<file path="config.mk">
export PLATFORM = ihp-sg13g2
export DESIGN_NAME = lc4_store_buffer_flat
export DESIGN_NICKNAME = d
export VERILOG_FILES = /design/src/rtl/lc4_store_buffer_if.sv /design/src/rtl/lc4_store_buffer.sv /design/src/flat_wrapper.sv
export SDC_FILE = /design/constraint.sdc
export NUM_CORES = 1
export LEC_CHECK = 0
export BUFFER_PORTS_ARGS = -buffer_cell sg13g2_buf_4
export CAP_MARGIN = 5
export CELL_PAD_IN_SITES_DETAIL_PLACEMENT = 0
export CELL_PAD_IN_SITES_GLOBAL_PLACEMENT = 1
export CORE_UTILIZATION = 48
export CTS_CLUSTER_DIAMETER = 120
export DETAILED_ROUTE_END_ITERATION = 8
export MAX_ROUTING_LAYER = Metal4
export PLACE_DENSITY = 0.86
export SLEW_MARGIN = 20
export SYNTH_ARGS = -nofsm -noshare
export SYNTH_HDL_FRONTEND = slang
export SYNTH_SLANG_ARGS = --single-unit
export TNS_END_PERCENT = 30
</file>
<file path="constraint.sdc">
create_clock -name clk -period 1.8 [get_ports clk]
set_input_delay 0.36 -clock clk [delete_from_list [all_inputs] [get_ports clk]]
set_output_delay 0.36 -clock clk [all_outputs]
set_load 0.1 [all_outputs]
</file>
<file path="src/rtl/lc4_store_buffer_if.sv">
// Memory-stage <-> store buffer bundle, including the dmem port the buffer owns.
// master = memory stage / dmem side, slave = lc4_store_buffer.
interface lc4_store_buffer_if #(parameter int AW = 2);
  logic        gwe;
  logic        st_valid;
  logic [15:0] st_addr;
  logic [15:0] st_data;
  logic        ld_valid;
  logic [15:0] ld_addr;
  logic        full;
  logic        empty;
  logic [AW:0] count;
  logic        fwd_hit;
  logic [15:0] fwd_data;
  logic        ld_conflict;
  logic [15:0] dmem_addr;
  logic [15:0] dmem_in;
  logic        dmem_we;

  modport master (
    output gwe, st_valid, st_addr, st_data, ld_valid, ld_addr,
    input  full, empty, count, fwd_hit, fwd_data, ld_conflict,
           dmem_addr, dmem_in, dmem_we
  );

  modport slave (
    input  gwe, st_valid, st_addr, st_data, ld_valid, ld_addr,
    output full, empty, count, fwd_hit, fwd_data, ld_conflict,
           dmem_addr, dmem_in, dmem_we
  );
endinterface

</file>
<file path="src/rtl/lc4_store_buffer.sv">
// LC4 store buffer: FIFO of stores drained into idle dmem cycles, with load hazard check.
// Define STORE_FWD_EN to forward matching store data instead of raising ld_conflict.
module lc4_store_buffer #(
  parameter int DEPTH = 4,
  parameter int AW    = 2
) (
  input logic            clk,
  input logic            rst,
  lc4_store_buffer_if.slave sb
);

  typedef struct packed {
    logic [15:0] addr;
    logic [15:0] data;
  } sb_ent_t;

  sb_ent_t [DEPTH-1:0] mem_q, mem_d;
  logic [AW-1:0]       head_q, head_d, tail_q, tail_d;
  logic [AW:0]         cnt_q, cnt_d;

  logic full, empty, drain, push, pop;
  logic hit;
  logic [AW-1:0] idx;
`ifdef STORE_FWD_EN
  logic [15:0] hit_data;
`endif

  assign full  = (cnt_q == (AW+1)'(DEPTH));
  assign empty = (cnt_q == '0);
  // Reset cycle never drains, so nothing reaches dmem while stores are discarded.
  assign drain = !rst && !sb.ld_valid && !empty;
  assign push  = !rst && sb.gwe && sb.st_valid && !full;
  assign pop   = drain && sb.gwe;

  always_comb begin
    mem_d  = mem_q;
    head_d = head_q;
    tail_d = tail_q;
    cnt_d  = cnt_q;
    if (push) begin
      mem_d[tail_q] = '{addr: sb.st_addr, data: sb.st_data};
      tail_d        = tail_q + AW'(1);
    end
    if (pop) head_d = head_q + AW'(1);
    case ({push, pop})
      2'b10:   cnt_d = cnt_q + (AW+1)'(1);
      2'b01:   cnt_d = cnt_q - (AW+1)'(1);
      default: cnt_d = cnt_q;
    endcase
  end

  always_ff @(posedge clk) begin
    if (rst) begin
      mem_q  <= '0;
      head_q <= '0;
      tail_q <= '0;
      cnt_q  <= '0;
    end else begin
      mem_q  <= mem_d;
      head_q <= head_d;
      tail_q <= tail_d;
      cnt_q  <= cnt_d;
    end
  end

  // Walk oldest to youngest so the last match seen is the one nearest tail.
  always_comb begin
    hit = 1'b0;
    idx = '0;
`ifdef STORE_FWD_EN
    hit_data = '0;
`endif
    for (int k = 0; k < DEPTH; k++) begin
      idx = head_q + AW'(k);
      if (((AW+1)'(k) < cnt_q) && (mem_q[idx].addr == sb.ld_addr)) begin
        hit = 1'b1;
`ifdef STORE_FWD_EN
        hit_data = mem_q[idx].data;
`endif
      end
    end
  end

`ifdef STORE_FWD_EN
  assign sb.fwd_hit     = sb.ld_valid && hit;
  assign sb.fwd_data    = sb.fwd_hit ? hit_data : 16'h0000;
  assign sb.ld_conflict = 1'b0;
`else
  assign sb.fwd_hit     = 1'b0;
  assign sb.fwd_data    = 16'h0000;
  assign sb.ld_conflict = sb.ld_valid && hit;
`endif

  always_comb begin
    sb.dmem_addr = 16'h0000;
    sb.dmem_in   = 16'h0000;
    sb.dmem_we   = 1'b0;
    if (sb.ld_valid) begin
      sb.dmem_addr = sb.ld_addr;
    end else if (drain) begin
      sb.dmem_addr = mem_q[head_q].addr;
      sb.dmem_in   = mem_q[head_q].data;
      sb.dmem_we   = sb.gwe;
    end
  end

  assign sb.full  = full;
  assign sb.empty = empty;
  assign sb.count = cnt_q;

endmodule

</file>
<file path="src/flat_wrapper.sv">
// flat-port wrapper written by rule: the top's interface ports become plain ports
module lc4_store_buffer_flat 
#(
  parameter int DEPTH = 4,
  parameter int AW    = 2
)
  (clk, rst, sb_gwe, sb_st_valid, sb_st_addr, sb_st_data, sb_ld_valid, sb_ld_addr, sb_full, sb_empty, sb_count, sb_fwd_hit, sb_fwd_data, sb_ld_conflict, sb_dmem_addr, sb_dmem_in, sb_dmem_we);
  lc4_store_buffer_if #(.AW(AW)) sb_i ();
  input logic clk;
  input logic rst;
  input wire logic [$bits(sb_i.gwe)-1:0] sb_gwe;
  input wire logic [$bits(sb_i.st_valid)-1:0] sb_st_valid;
  input wire logic [$bits(sb_i.st_addr)-1:0] sb_st_addr;
  input wire logic [$bits(sb_i.st_data)-1:0] sb_st_data;
  input wire logic [$bits(sb_i.ld_valid)-1:0] sb_ld_valid;
  input wire logic [$bits(sb_i.ld_addr)-1:0] sb_ld_addr;
  output wire logic [$bits(sb_i.full)-1:0] sb_full;
  output wire logic [$bits(sb_i.empty)-1:0] sb_empty;
  output wire logic [$bits(sb_i.count)-1:0] sb_count;
  output wire logic [$bits(sb_i.fwd_hit)-1:0] sb_fwd_hit;
  output wire logic [$bits(sb_i.fwd_data)-1:0] sb_fwd_data;
  output wire logic [$bits(sb_i.ld_conflict)-1:0] sb_ld_conflict;
  output wire logic [$bits(sb_i.dmem_addr)-1:0] sb_dmem_addr;
  output wire logic [$bits(sb_i.dmem_in)-1:0] sb_dmem_in;
  output wire logic [$bits(sb_i.dmem_we)-1:0] sb_dmem_we;
  assign sb_i.gwe = sb_gwe;
  assign sb_i.st_valid = sb_st_valid;
  assign sb_i.st_addr = sb_st_addr;
  assign sb_i.st_data = sb_st_data;
  assign sb_i.ld_valid = sb_ld_valid;
  assign sb_i.ld_addr = sb_ld_addr;
  assign sb_full = sb_i.full;
  assign sb_empty = sb_i.empty;
  assign sb_count = sb_i.count;
  assign sb_fwd_hit = sb_i.fwd_hit;
  assign sb_fwd_data = sb_i.fwd_data;
  assign sb_ld_conflict = sb_i.ld_conflict;
  assign sb_dmem_addr = sb_i.dmem_addr;
  assign sb_dmem_in = sb_i.dmem_in;
  assign sb_dmem_we = sb_i.dmem_we;
  lc4_store_buffer #(.DEPTH(DEPTH), .AW(AW)) u_core (.clk(clk), .rst(rst), .sb(sb_i));
endmodule
</file>
==> metrics list, run 1 <==
- The number of hold buffers added after CTS was 0.
* Most used standard cell by instance count after synthesis: sg13g2_nand2_1
* Number of pins exceeding their max-slew limit in the final report: 0
* Metal2 usage: 25.7%
* Ys flop type: sg13g2_dfrbpq_1
- Required time reported for the critical path endpoint: 1.44 ns
- Cell chosen for the clock root: sg13g2_buf_8
- For this run, design rule violations remaining after detail routing come to 0.
- Routed length on Metal4: 1600 um
- For this block, wires on Metal2 add up to 20000 um.
- TritonCTS built the clock tree.
* Count of inserted tapcells: 0
* Pin slew with the least headroom to its limit: 0.265 ns
- In this run the register-to-register setup slack is 0.21 ns.
* Effective utilization at floorplan: 49.1%
- From left edge to right edge, the die measures 220 um.
* Global routing Metal3 resource utilization: 15.8%
* Critical setup path kind: reg2out
- Of the total synthesized cell area, the portion taken by AND, OR, NAND and NOR gates is 17.9%.
* Class of the most critical hold timing path: in2reg
- Metal3 WL post-DR: 16500 um
- For the final routed database, the setup TNS stands at -0.770 ns.
- Across every metal layer, demand over resource in global routing totals 14.2%.
- The layer flagged by global routing as most heavily used is Metal2.
- STA classifies the critical path endpoint as a primary output.
- Fmax: 442 MHz
- Netlist Area Pre-Place: 16500 um^2
- The clock reaches the later pin of the worst-skew pair after 0.37 ns.
- Summed over its instances, the top area cell type makes up 40.1% of the synthesized netlist area.
- After legalization and detailed placement, the total HPWL measured 29200 um.
- sg13g2_dfrbpq_1 takes more of the synthesized area than any other cell.
- Clock transition at the register clock pins on the worst setup and hold paths after CTS: 0.02 ns
- Unrepaired setup endpoints after global routing: yes
- STA classifies the critical path startpoint as a flip-flop.
* Dominant cells by area after synthesis: sg13g2_dfrbpq_1 40%, sg13g2_mux4_1 13%, sg13g2_nand2_1 12%
- After layout, the worst path uses 126% of the clock period.
- Data arrives at the worst endpoint at 1.90 ns.
- For this run, the number of Yosys warnings is 1.
* Final critical-path required period: 2.26 ns
* Placeable Area: 33500 um^2
* Total area of sequential cells: 6620 um^2
* Die outline height: 220 um
- The detailed router finished its first iteration with 369 violations.
- Number of top-level design ports: 109
- Fraction of final layout cells with drive strength greater than 1: 18.4%
* H-tree levels: 5
- The via count of the first global-routing pass was 8228.
- Setup violations remaining at the end of the flow were counted as 9.
- Seq cells post-synth: 135
* Area of the multi-input gates: 8470 um^2
- In this run the remaining antenna-violating nets after routing total 0.
- Post-DR wirelength/cell: 27.9 um
* Multiplexer share of the synthesized area: 17.4%
- At the end of routability-driven placement, the weighted congestion stood at 0.632.
- The first global-routing pass estimated 57800 um of wire.
* Antenna Diode Count: 0
- Counting distinct cell types in the post-synthesis netlist gives 36.
* Pwr dens: 395 nW/um^2
* Final count of hold timing violations: 0
- Run status: complete, but fails checks
- DR vias: 8122
- Across the run, the number of max-cap violations was 0.
- The die covers 48500 um^2.
- Measured against its own limit, the worst slew margin works out to 89.4%.
* Count of buffers inserted at the top-level ports: 91
* Post-Place Worst Slack: -0.189 ns
- Number of cells produced by synthesis: 982
* Residual overflow from global routing: 0
* Maximum number of pins on one net before global-route repair: 17
- Post-synthesis compound-gate area fraction: 9.68%
* FILL cells: 1664
- Total clock buffers created by CTS: 49
- In this run the deepest clock path goes through 3 buffers.
- For this design, the sink count on the clock tree is 135.
- Xor and xnor area share after synthesis: 5.99%
- Row count: 48
- Biggest fanout along the worst timing path: 8
- Leading post-synthesis cells by instance count: 272 x sg13g2_nand2_1, 136 x sg13g2_a21oi_1, 135 x sg13g2_dfrbpq_1
- By area, the combinational part of the netlist is dominated by simple AND/OR/NAND/NOR gates.
- Count of TritonRoute iterations in the first routing pass: 5
- The number of max-fanout violations in the final report came to 1.
* Worst Skew: 0.00465 ns
- After detailed routing, the number of vias per cell comes to 5.96.
- Leak pwr: 0.891 uW
* Fin nets: 1409
- GRT Metal4 Usage: 0.571%
* Proportion of synthesized chip area in sequential cells: 40.1%
- Failing checks: max-fanout violations, negative setup slack
- Dividing the synthesized area by the synthesized cell count gives 16.8 um^2.
- The worst-case IR drop observed on VDD is 9.02 mV.
- Synthesis-to-finish area growth: 32.6%
* Worst Setup Slack, final: -0.462 ns
- Initial antenna violation count: 0
* Routed wire length: 38100 um
==> path summary, 6_finish.rpt <==
kind,startpoint,end,cells past startpoint
worst max register to register,u_core.sb.count[1]$_SDFFE_PP0P_,u_core.mem_q[56]$_SDFFE_PP0P_,8
worst max-delay path,u_core.head_q[0]$_SDFFE_PP0P_,sb_ld_conflict,11
worst min-delay path,rst,u_core.sb.count[1]$_SDFFE_PP0P_,2
worst min register to register,u_core.mem_q[110]$_SDFFE_PP0P_,u_core.mem_q[110]$_SDFFE_PP0P_,2
==> metrics by stage <==
stage / total power (uW) / util [%] / area (um^2) / hold WS (ns) / instances
3_5_place_dp: 4830 / 57.1 / 19200 / 0.292 / 1280
6_report: 8630 / 65.2 / 21800 / 0.150 / 1362
4_1_cts: 8620 / 63.7 / 21400 / 0.128 / 1348
5_1_grt: 8870 / 65.2 / 21800 / 0.125 / 1362
3_3_place_gp: 4830 / 57.1 / 19200 / 0.285 / 1280
2_1_floorplan: 4640 / - / 17700 / 0.277 / 1132
==> registers in the layout, summed over array words and instances (netlist names) <==
name and count:
u_core.sb.count 3, u_core.tail_q 2, u_core.head_q 2, u_core.mem_q 128
==> routing by layer <==
metal / part of all wire [%] / vias up
Metal1: - / 4113
Metal2: 52 / 3795
Metal3: 43 / 214
Metal4: 4.2 / 0
Metal5: 0 / -
==> worst max-delay path: stages, from the launching register on <==
cell,delay (ns)
sg13g2_dfrbpq_2,0.21
sg13g2_buf_2,0.09
sg13g2_buf_8,0.09
sg13g2_mux2_1,0.18
sg13g2_buf_2,0.10
sg13g2_o21ai_1,0.10
sg13g2_buf_2,0.12
sg13g2_nor4_1,0.05
sg13g2_or4_1,0.21
sg13g2_nand4_1,0.06
sg13g2_nand4_1,0.17
sg13g2_buf_8,0.15
==> cells by family after synthesis <==
kind of cell | after synthesis
AND/OR/NAND/NOR | 370
flip-flops | 135
buffers and inverters | 141
XOR/XNOR | 68
multiplexers | 96
AO/OA/AOI/OAI | 170
other | 2
==> cell type report <==
| type | count | share of cell area, % |
|---|---|---|
| Timing Repair Buffer | 282 | 17.7 |
| Multi-Input combinational cell | 704 | 38.8 |
| Clock inverter | 7 | 0.174 |
| Inverter | 32 | 1.06 |
| Clock buffer | 50 | 6.92 |
| Sequential cell | 135 | 30.3 |
| Tie cell | 152 | 5.05 |
==> placed cells by master (no fill, tap or decap), types with 32 or more instances in the layout <==
master / count
sg13g2_dfrbpq_1: 130
sg13g2_buf_4: 69
sg13g2_tiehi: 135
sg13g2_xnor2_1: 54
sg13g2_buf_8: 80
sg13g2_mux2_1: 35
sg13g2_a21oi_1: 136
sg13g2_buf_2: 32
sg13g2_nand2_1: 272
sg13g2_mux4_1: 56
sg13g2_buf_1: 122
==> power breakdown <==
part / internal, uW / switching (uW)
clock: 2650 / 1110
sequential: 4110 / 20.7
combinational: 311 / 436
total: 7070 / 1560
==> timing repair <==
item,CTS,global route
endpoints found under the setup margin,33,31
pin swaps,30,25
hold endpoints to repair,0,0
gates resized for setup,67,47
setup buffers,11,15
No activity file was read; power rests on OpenSTA's default activity.
==> run 2: changes to the inputs <==
Settings changed: CORE_MARGIN set to 24, CORE_UTILIZATION 48 to 42, PLACE_DENSITY 0.86 to 0.77.
Clock period 1.8 ns to 2.4 ns, I/O delays scaled along.
==> run 2 against run 1 <==
  * The run still ends with max-fanout violations, negative setup slack unresolved
  * Routed wire length shrank 0.73%
  * Global-route usage shrank 2.8 points
  * First-iteration DRC count grew 10%
  * Largest power group unchanged
  * Register-to-register slack gained 0.61 ns
  * Critical path depth shrank 2
  * Flip-flop and latch count is the same
  * Highest routed layer unchanged
  * Setup slack gained 0.45 ns
  * Clock power shrank 25%
  * Clock skew grew 0.023 ns
  * Non-clock buffer count shrank 72
  * Combinational power shrank 33%
  * Critical endpoint unchanged
  * Core utilization shrank 11 points
==> metrics list, run 2 (synthesis results as in run 1) <==
- The reported leakage power is 1.22 uW (was 0.891 uW).
* Register with the highest flop count: u_core.mem_q (unchanged)
- Row count: 51 (was 48)
- Initial antenna violation count: 0 (unchanged)
- The number of CTS-inserted buffers is 49 (unchanged).
* Setup Total Neg Slack: -0.0127 ns (was -0.770 ns)
- Max reg flops: 128 (unchanged)
* Failing checks: max-fanout violations, negative setup slack (unchanged)
* Reg-to-reg critical path startpoint: u_core.sb.count[1]$_SDFFE_PP0P_ (unchanged)
- The relative slew slack was 84.5% (was 89.4%).
- Clock tree from TritonCTS: built (unchanged)
- Critical setup path kind: reg2out (unchanged)
* Switching power summed over all nets: 1180 uW (was 1560 uW)
- Based on the critical path, the design can be clocked at up to 414 MHz.
- Commonest cells after routing, fill and taps aside: 272 x sg13g2_nand2_1, 136 x sg13g2_a21oi_1, 135 x sg13g2_tiehi (unchanged).
- Placeable Area: 38100 um^2 (was 33500 um^2)
* Run status: complete, but fails checks (unchanged)
* Post-placement cell area: 18400 um^2 (was 19200 um^2)
* H-tree levels: 5 (unchanged)
- Number of pins exceeding their max-slew limit in the final report: 0 (unchanged)
- Antenna Diode Count: 0 (unchanged)
- The wire length of the first global-routing pass was 58100 um (was 57800 um).
- After layout, the minimum clock period comes to 2.41 ns.
- The final instance area is 20500 um^2 (was 21800 um^2).
- The number of nets in the final layout came to 1337 (was 1409).
- Clock transition at the register clock pins on the worst setup and hold paths after CTS: 0.03 ns (was 0.02 ns)
- The overall overflow remaining after global route is 0 (unchanged).
* Number of clock sinks: 135 (unchanged)
- The worst setup skew after layout came to 0.0275 ns (was 0.00465 ns).
- Global router's overall resource usage: 11.4% (was 14.2%)
* Reg-to-reg critical path endpoint: u_core.mem_q[33]$_SDFFE_PP0P_ (was u_core.mem_q[56]$_SDFFE_PP0P_)
- The number of cells in the finished layout apart from fillers was 1289 (was 1362).
- Final count of hold timing violations: 0 (unchanged)
- Worst Setup Slack, final: -0.0127 ns (was -0.462 ns)
- Number of top-level design ports: 109 (unchanged)
- The worst path arrival time is 1.93 ns (was 1.90 ns).
- The area added between synthesis and finish is 24.3% (was 32.6%).
* Reg2reg path depth: 8 (unchanged)
- Via density per instance: 5.97 (was 5.96)
- Post-DR wirelength/cell: 29.3 um (was 27.9 um)
* Count of TritonRoute iterations in the first routing pass: 5 (unchanged)
- The minimum setup slack after placement is 0.202 ns (was -0.189 ns).
* CP Launch Point: u_core.head_q[1]$_SDFFE_PP0P_ (was u_core.head_q[0]$_SDFFE_PP0P_)
* Logic gate share of total power: 7.8% (was 8.7%)
* Reg-to-reg setup timing slack: 0.82 ns (was 0.21 ns)
- Unrepaired setup endpoints after global routing: yes (unchanged).
- The via count came to 7693 (was 8122).
* Max-fanout violation count: 1 (unchanged)
- Sequential power share: 48.1% (was 47.8%)
- The number of endpoints failing setup at the final stage was 1 (was 9).
- The worst min-delay path class is in2reg (unchanged).
- Cell internal power dissipation: 5250 uW (was 7070 uW)
* Instance count after placement with tap cells included: 1221 (was 1280)
* Final critical-path share of the clock period: 101%
- Count of buffers inserted at the top-level ports: 91 (unchanged)
- The type of element capturing the critical path is a primary output (unchanged).
- FILL cells: 2116 (was 1664)
- The commonest non-fill, non-tap cell in the layout is sg13g2_nand2_1 (unchanged).
* Max clock buf depth: 3 (unchanged)
- The ratio of cells with drive above 1 in the final layout is 14.6% (was 18.4%).
- Clock insertion delay at the later pin of the skew report: 0.38 ns (was 0.37 ns)
- Worst IR Drop VDD: 14.0 mV (was 9.02 mV)
* Vias in the first global route: 8066 (was 8228)
- Pwr dens: 314 nW/um^2 (was 395 nW/um^2)
- The post-detailed-route count of antenna-violating nets was 0 (unchanged).
- The initial DRC count was 407 (was 369).
- The nature of the critical path startpoint was a flip-flop (unchanged).
- Maximum number of pins on one net before global-route repair: 17 (unchanged)
- Smallest hold slack: 0.263 ns (was 0.150 ns)
* Relative contribution of the clock network to total power: 44.0% (was 43.5%)
- Routed wire length: 37800 um (was 38100 um)
- The DRC violations left was 0 (unchanged).
- End of the critical path: sb_ld_conflict (unchanged)
- The net switching share of the total power was 18.3% (was 18.1%).
- The clock tree root buffer cell was sg13g2_buf_8 (unchanged).
- Gpl congestion: 0.640 (was 0.632)
- Count of inserted tapcells: 0 (unchanged)
* Effective utilization at floorplan: 43.2% (was 49.1%)
- Die extent in x: 246 um (was 220 um)
- The placed wire-length estimate came to 29800 um (was 29200 um).
* Max-cap check violation count: 0 (unchanged)
* Die area: 60500 um^2 (was 48500 um^2)
* Pin slew with the least headroom to its limit: 0.388 ns (was 0.265 ns)
- The floorplan die height came to 246 um (was 220 um).
- The data required time of the critical path was 1.92 ns (was 1.44 ns).
* Biggest fanout along the worst timing path: 7 (was 8)
-- run 2: cell types whose count changed in the layout (fill, tap and decap cells not counted), sizes merged --
cell / delta
buf: -73
-- run 2: layout make-up --
cell class,count,area (um^2),area share (%)
flip-flops and latches,135,6620,32.3
repair buffers,210,2620,12.8
tie cells,152,1100,5.39
inverters,32,176,0.859
clock inverters,7,38.1,0.186
multi-input cells,704,8420,41.1
clock buffers,49,1500,7.34
-- run 2: worst max-delay path: stages (launching register included) --
cell and delay (ns):
sg13g2_dfrbpq_2 0.23, sg13g2_buf_8 0.10, sg13g2_buf_1 0.13, sg13g2_mux4_1 0.19, sg13g2_xnor2_1 0.11, sg13g2_nand4_1 0.15, sg13g2_or4_1 0.22, sg13g2_or4_1 0.19
sg13g2_nand4_1 0.10, sg13g2_buf_8 0.14
-- run 2: metrics by stage --
stage	total power, uW	utilization (%)
6_report	6430	53.7
4_1_cts	6420	52.8
3_5_place_dp	3600	48.4
2_1_floorplan	3470	-
5_1_grt	6590	53.7
3_3_place_gp	3600	48.4
-- run 2: per-layer routing --
layer / share of wire [%] / wire length (um) / global-route usage (%) / up-vias
Metal2: 54 / 20500 / 20.6 / 3589
Metal3: 44 / 16500 / 12.9 / 132
Metal5: 0 / 0 / - / -
Metal4: 2.1 / 783 / 0.0495 / 0
Metal1: - / - / - / 3972
-- run 2: how the worst min path moves through the flow --
| stage | from | endpoint | slack (ns) | cells past startpoint |
|---|---|---|---|---|
| after detailed placement | u_core.mem_q[41]$_SDFFE_PP0P_ | u_core.mem_q[41]$_SDFFE_PP0P_ | 0.29 | 2 |
| final | rst | u_core.tail_q[1]$_SDFFE_PP0P_ | 0.26 | 2 |
| after floorplan | u_core.mem_q[32]$_SDFFE_PP0P_ | u_core.mem_q[32]$_SDFFE_PP0P_ | 0.28 | 2 |
| after CTS | sb_st_data[3] | u_core.mem_q[35]$_SDFFE_PP0P_ | 0.25 | 3 |
| after global routing | rst | u_core.tail_q[1]$_SDFFE_PP0P_ | 0.21 | 2 |
| after global placement | u_core.mem_q[15]$_SDFFE_PP0P_ | u_core.mem_q[15]$_SDFFE_PP0P_ | 0.29 | 2 |
-- run 2: power by group through the flow --
stage / registers (uW) / logic, uW / clock network, uW
2_1_floorplan: 3120 / 354 / 0
3_3_place_gp: 3120 / 484 / 0
3_5_place_dp: 3120 / 484 / 0
4_1_cts: 3100 / 489 / 2840
5_1_grt: 3100 / 539 / 2960
6_report: 3100 / 503 / 2830
-- run 2: repair_timing --
action | 4_1_cts | 5_1_grt
hold buffers | 0 | 0
setup endpoints to repair | 1 | 1
pin swaps | 8 | 20
resized for setup | 25 | 30
setup buffers | 2 | 10
==> run 3: changes to the inputs <==
Settings changed: CORE_ASPECT_RATIO set to 2.
==> run 3 against run 2 <==
  * The flow finishes with violations (max-fanout violations)
  * Non-clock buffer count down 2
  * Largest power group unchanged
  * First-iteration DRC count up 16%
  * Sequential power about the same
  * Global-route usage up 0.23 points
  * Die area up 1.9%
  * Via count up 1.6%
  * Clock power about the same
  * Clock skew down 0.017 ns
  * Routed wire length up 0.60%
  * Core utilization down 0.63 points
==> metrics list, run 3 (synthesis results as in run 1) <==
- Run status: complete, but fails checks (unchanged).
- Failing checks: max-fanout violations (was max-fanout violations, negative setup slack)
* Biggest fanout along the worst timing path: 6 (was 7)
- Class of the most critical hold timing path: in2reg (unchanged)
- The nature of the critical path startpoint is a flip-flop (unchanged).
- Pin slew with the least headroom to its limit: 0.460 ns (was 0.388 ns)
- The clock-pin transition on the worst setup and hold timing paths was 0.03 ns (about the same).
- The number of cells in the finished layout apart from fillers is 1288 (was 1289).
* Post-DRT Antenna Nets: 0 (unchanged)
- The area added between synthesis and finish is 24.2% (was 24.3%).
- The die area was 61700 um^2 (was 60500 um^2).
- Placeable Area: 38500 um^2 (was 38100 um^2)
- Final critical-path share of the clock period: 98.4% (was 101%)
* Cell chosen for the clock root: sg13g2_buf_8 (unchanged)
- Smallest hold slack: 0.252 ns (was 0.263 ns)
- Wire length of the first global-routing pass: 57700 um (was 58100 um)
- The mean routed wirelength per cell came to 29.5 um (was 29.3 um).
- Worst IR Drop VDD: 9.23 mV (was 14.0 mV)
* Die outline height: 328 um (was 246 um)
* Count of inserted tapcells: 0 (unchanged)
* Antenna Diode Count: 0 (unchanged)
- The commonest non-fill, non-tap cell in the layout was sg13g2_nand2_1 (unchanged).
- Effective utilization at floorplan: 42.7% (was 43.2%)
- The horizontal die dimension is 188 um (was 246 um).
* Final count of hold timing violations: 0 (unchanged)
- Reg-to-reg setup timing slack: 0.76 ns (was 0.82 ns)
* Metal2 wire length: 21400 um (was 20500 um)
- The via count normalized by instance count was 6.07 (was 5.97).
- Number of stages on the worst hold path: 2 (unchanged)
- Max reg flops: 128 (unchanged)
- The insertion delay of the later-clocked pin in the worst-skew pair was 0.38 ns (about the same).
* Global router's overall resource usage: 11.6% (was 11.4%)
- Max-Slew Margin vs Limit: 81.6% (was 84.5%)
* FILL cells: 2204 (was 2116)
* Leak pwr: 1.24 uW (was 1.22 uW)
* Hold-critical path endpoint: u_core.sb.count[1]$_SDFFE_PP0P_ (was u_core.tail_q[1]$_SDFFE_PP0P_)
* H-tree levels: 5 (unchanged)
- Commonest cells after routing, fill and taps aside: 272 x sg13g2_nand2_1, 136 x sg13g2_a21oi_1, 135 x sg13g2_tiehi (unchanged).
- Fraction of final layout cells with drive strength greater than 1: 15.0% (was 14.6%)
- Residual overflow from global routing: 0 (unchanged)
- Max clock buf depth: 3 (unchanged)
- Total clock buffers created by CTS: 49 (unchanged)
- The minimum setup slack after placement was 0.284 ns (was 0.202 ns).
- The final worst slack was 0.0377 ns (was -0.0127 ns).
* Routed length on Metal4: 1730 um (was 783 um)
- Cts hold-fix bufs: 0 (unchanged)
* Setup violations, final: 0 (was 1)
* Worst Skew: 0.0104 ns (was 0.0275 ns)
- The type of element capturing the critical path is a primary output (unchanged).
- The number of maximum-capacitance violations is 0 (unchanged).
* Reg-to-reg critical path endpoint: u_core.mem_q[35]$_SDFFE_PP0P_ (was u_core.mem_q[33]$_SDFFE_PP0P_)
* Required time reported for the critical path endpoint: 1.92 ns (about the same)
- DRC Markers: 0 (unchanged)
- The via count of the first global-routing pass is 7849 (was 8066).
- Reg2reg path depth: 7 (was 8)
- The number of antenna violations at the first check in global routing is 0 (unchanged).
- Final critical-path required period: 2.36 ns (was 2.41 ns)
- Gpl congestion: 0.641 (was 0.640)
- Number of clock sinks: 135 (unchanged)
- The category of the most critical setup path is reg2out (unchanged).
- Worst path arrival time: 1.88 ns (was 1.93 ns)
* Metal3 WL post-DR: 14900 um (was 16500 um)
- Row count: 73 (was 51)
- Pwr dens: 314 nW/um^2 (about the same)
- Fin nets: 1335 (was 1337)
- The placed wire-length estimate is 30400 um (was 29800 um).
* Count of TritonRoute iterations in the first routing pass: 5 (unchanged)
- The register with the most flip-flops is u_core.mem_q (unchanged).
- The largest net degree at the start of global routing is 17 (unchanged).
* Number of pins exceeding their max-slew limit in the final report: 0 (unchanged)
- Clock tree from TritonCTS: built (unchanged)
- Routed wire length: 38000 um (was 37800 um)
- The number of max-fanout violations in the final report was 1 (unchanged).
- The worst reg2reg path startpoint is u_core.sb.count[2]$_SDFFE_PP0P_ (was u_core.sb.count[1]$_SDFFE_PP0P_).
- The maximum frequency from static timing analysis is 423 MHz (was 414 MHz).
- Unrepaired setup endpoints after global routing: yes (unchanged).
- The via count came to 7817 (was 7693).
- Number of top-level design ports: 109 (unchanged)
* Count of buffers inserted at the top-level ports: 91 (unchanged)
- Hold Path Origin: rst (unchanged)
* Number of violations reported at the end of detailed-routing iteration 0: 471 (was 407)
- Instance count after placement with tap cells included: 1225 (was 1221)
[run 3: changes by cell type in the layout (fill, tap and decap cells not counted), sizes merged]
cell  previous run  this run
buf            259       258
[run 3: timing repair]
item,in CTS,in global routing
pin swaps,9,20
endpoints found under the hold margin,0,0
endpoints found under the setup margin,1,6
resized for setup,19,12
setup buffers,5,1
[run 3: stage by stage]
| stage | utilization [%] | setup TNS [ns] | instance area [um^2] | power, uW |
|---|---|---|---|---|
| 3_3_place_gp | 48.4 | 0 | 18700 | 3610 |
| 5_1_grt | 53.1 | -0.0651 | 20500 | 6610 |
| 6_report | 53.1 | 0 | 20500 | 6430 |
| 2_1_floorplan | - | -0.138 | 17600 | 3470 |
| 3_5_place_dp | 48.4 | 0 | 18700 | 3610 |
| 4_1_cts | 52.9 | 0 | 20400 | 6440 |
[run 3: worst max-delay path by stage]
stage	start	to	depth (start not counted)
global placement	u_core.head_q[0]$_SDFFE_PP0P_	sb_ld_conflict	10
global route	u_core.head_q[0]$_SDFFE_PP0P_	sb_ld_conflict	9
detailed placement	u_core.head_q[0]$_SDFFE_PP0P_	sb_ld_conflict	10
floorplan	u_core.sb.count[1]$_SDFFE_PP0P_	sb_ld_conflict	7
CTS	u_core.head_q[0]$_SDFFE_PP0P_	sb_ld_conflict	10
finish	u_core.head_q[0]$_SDFFE_PP0P_	sb_ld_conflict	10
[run 3: cell type report]
type | instances | area (um^2) | area share, %
sequential | 135 | 6620 | 32.4
timing repair buffer | 208 | 2610 | 12.7
clock buffer | 50 | 1510 | 7.38
inverter | 32 | 176 | 0.860
multi-input combinational | 704 | 8410 | 41.1
tie | 152 | 1100 | 5.39
clock inverter | 7 | 38.1 | 0.186
[run 3: layer usage]
layer   part of all wire [%]  GRT usage [%]
Metal2                    56           23.1
Metal3                    39           11.4
Metal4                   4.5          0.440
Metal5                     0              -
[run 3: worst max-delay path, stage by stage (launching register included)]
cell             delay, ns
sg13g2_dfrbpq_2       0.21
sg13g2_buf_8          0.10
sg13g2_buf_16         0.08
sg13g2_buf_8          0.07
sg13g2_mux4_1         0.23
sg13g2_xnor2_1        0.12
sg13g2_nand4_1        0.19
sg13g2_nor4_2         0.13
sg13g2_nand4_1        0.15
sg13g2_nand4_1        0.11
sg13g2_buf_8          0.13
[run 3: report_power, final]
group | internal [uW] | switching, uW
Sequential | 3080 | 15.4
Clock | 1990 | 834
Combinational | 190 | 316
Total | 5260 | 1170
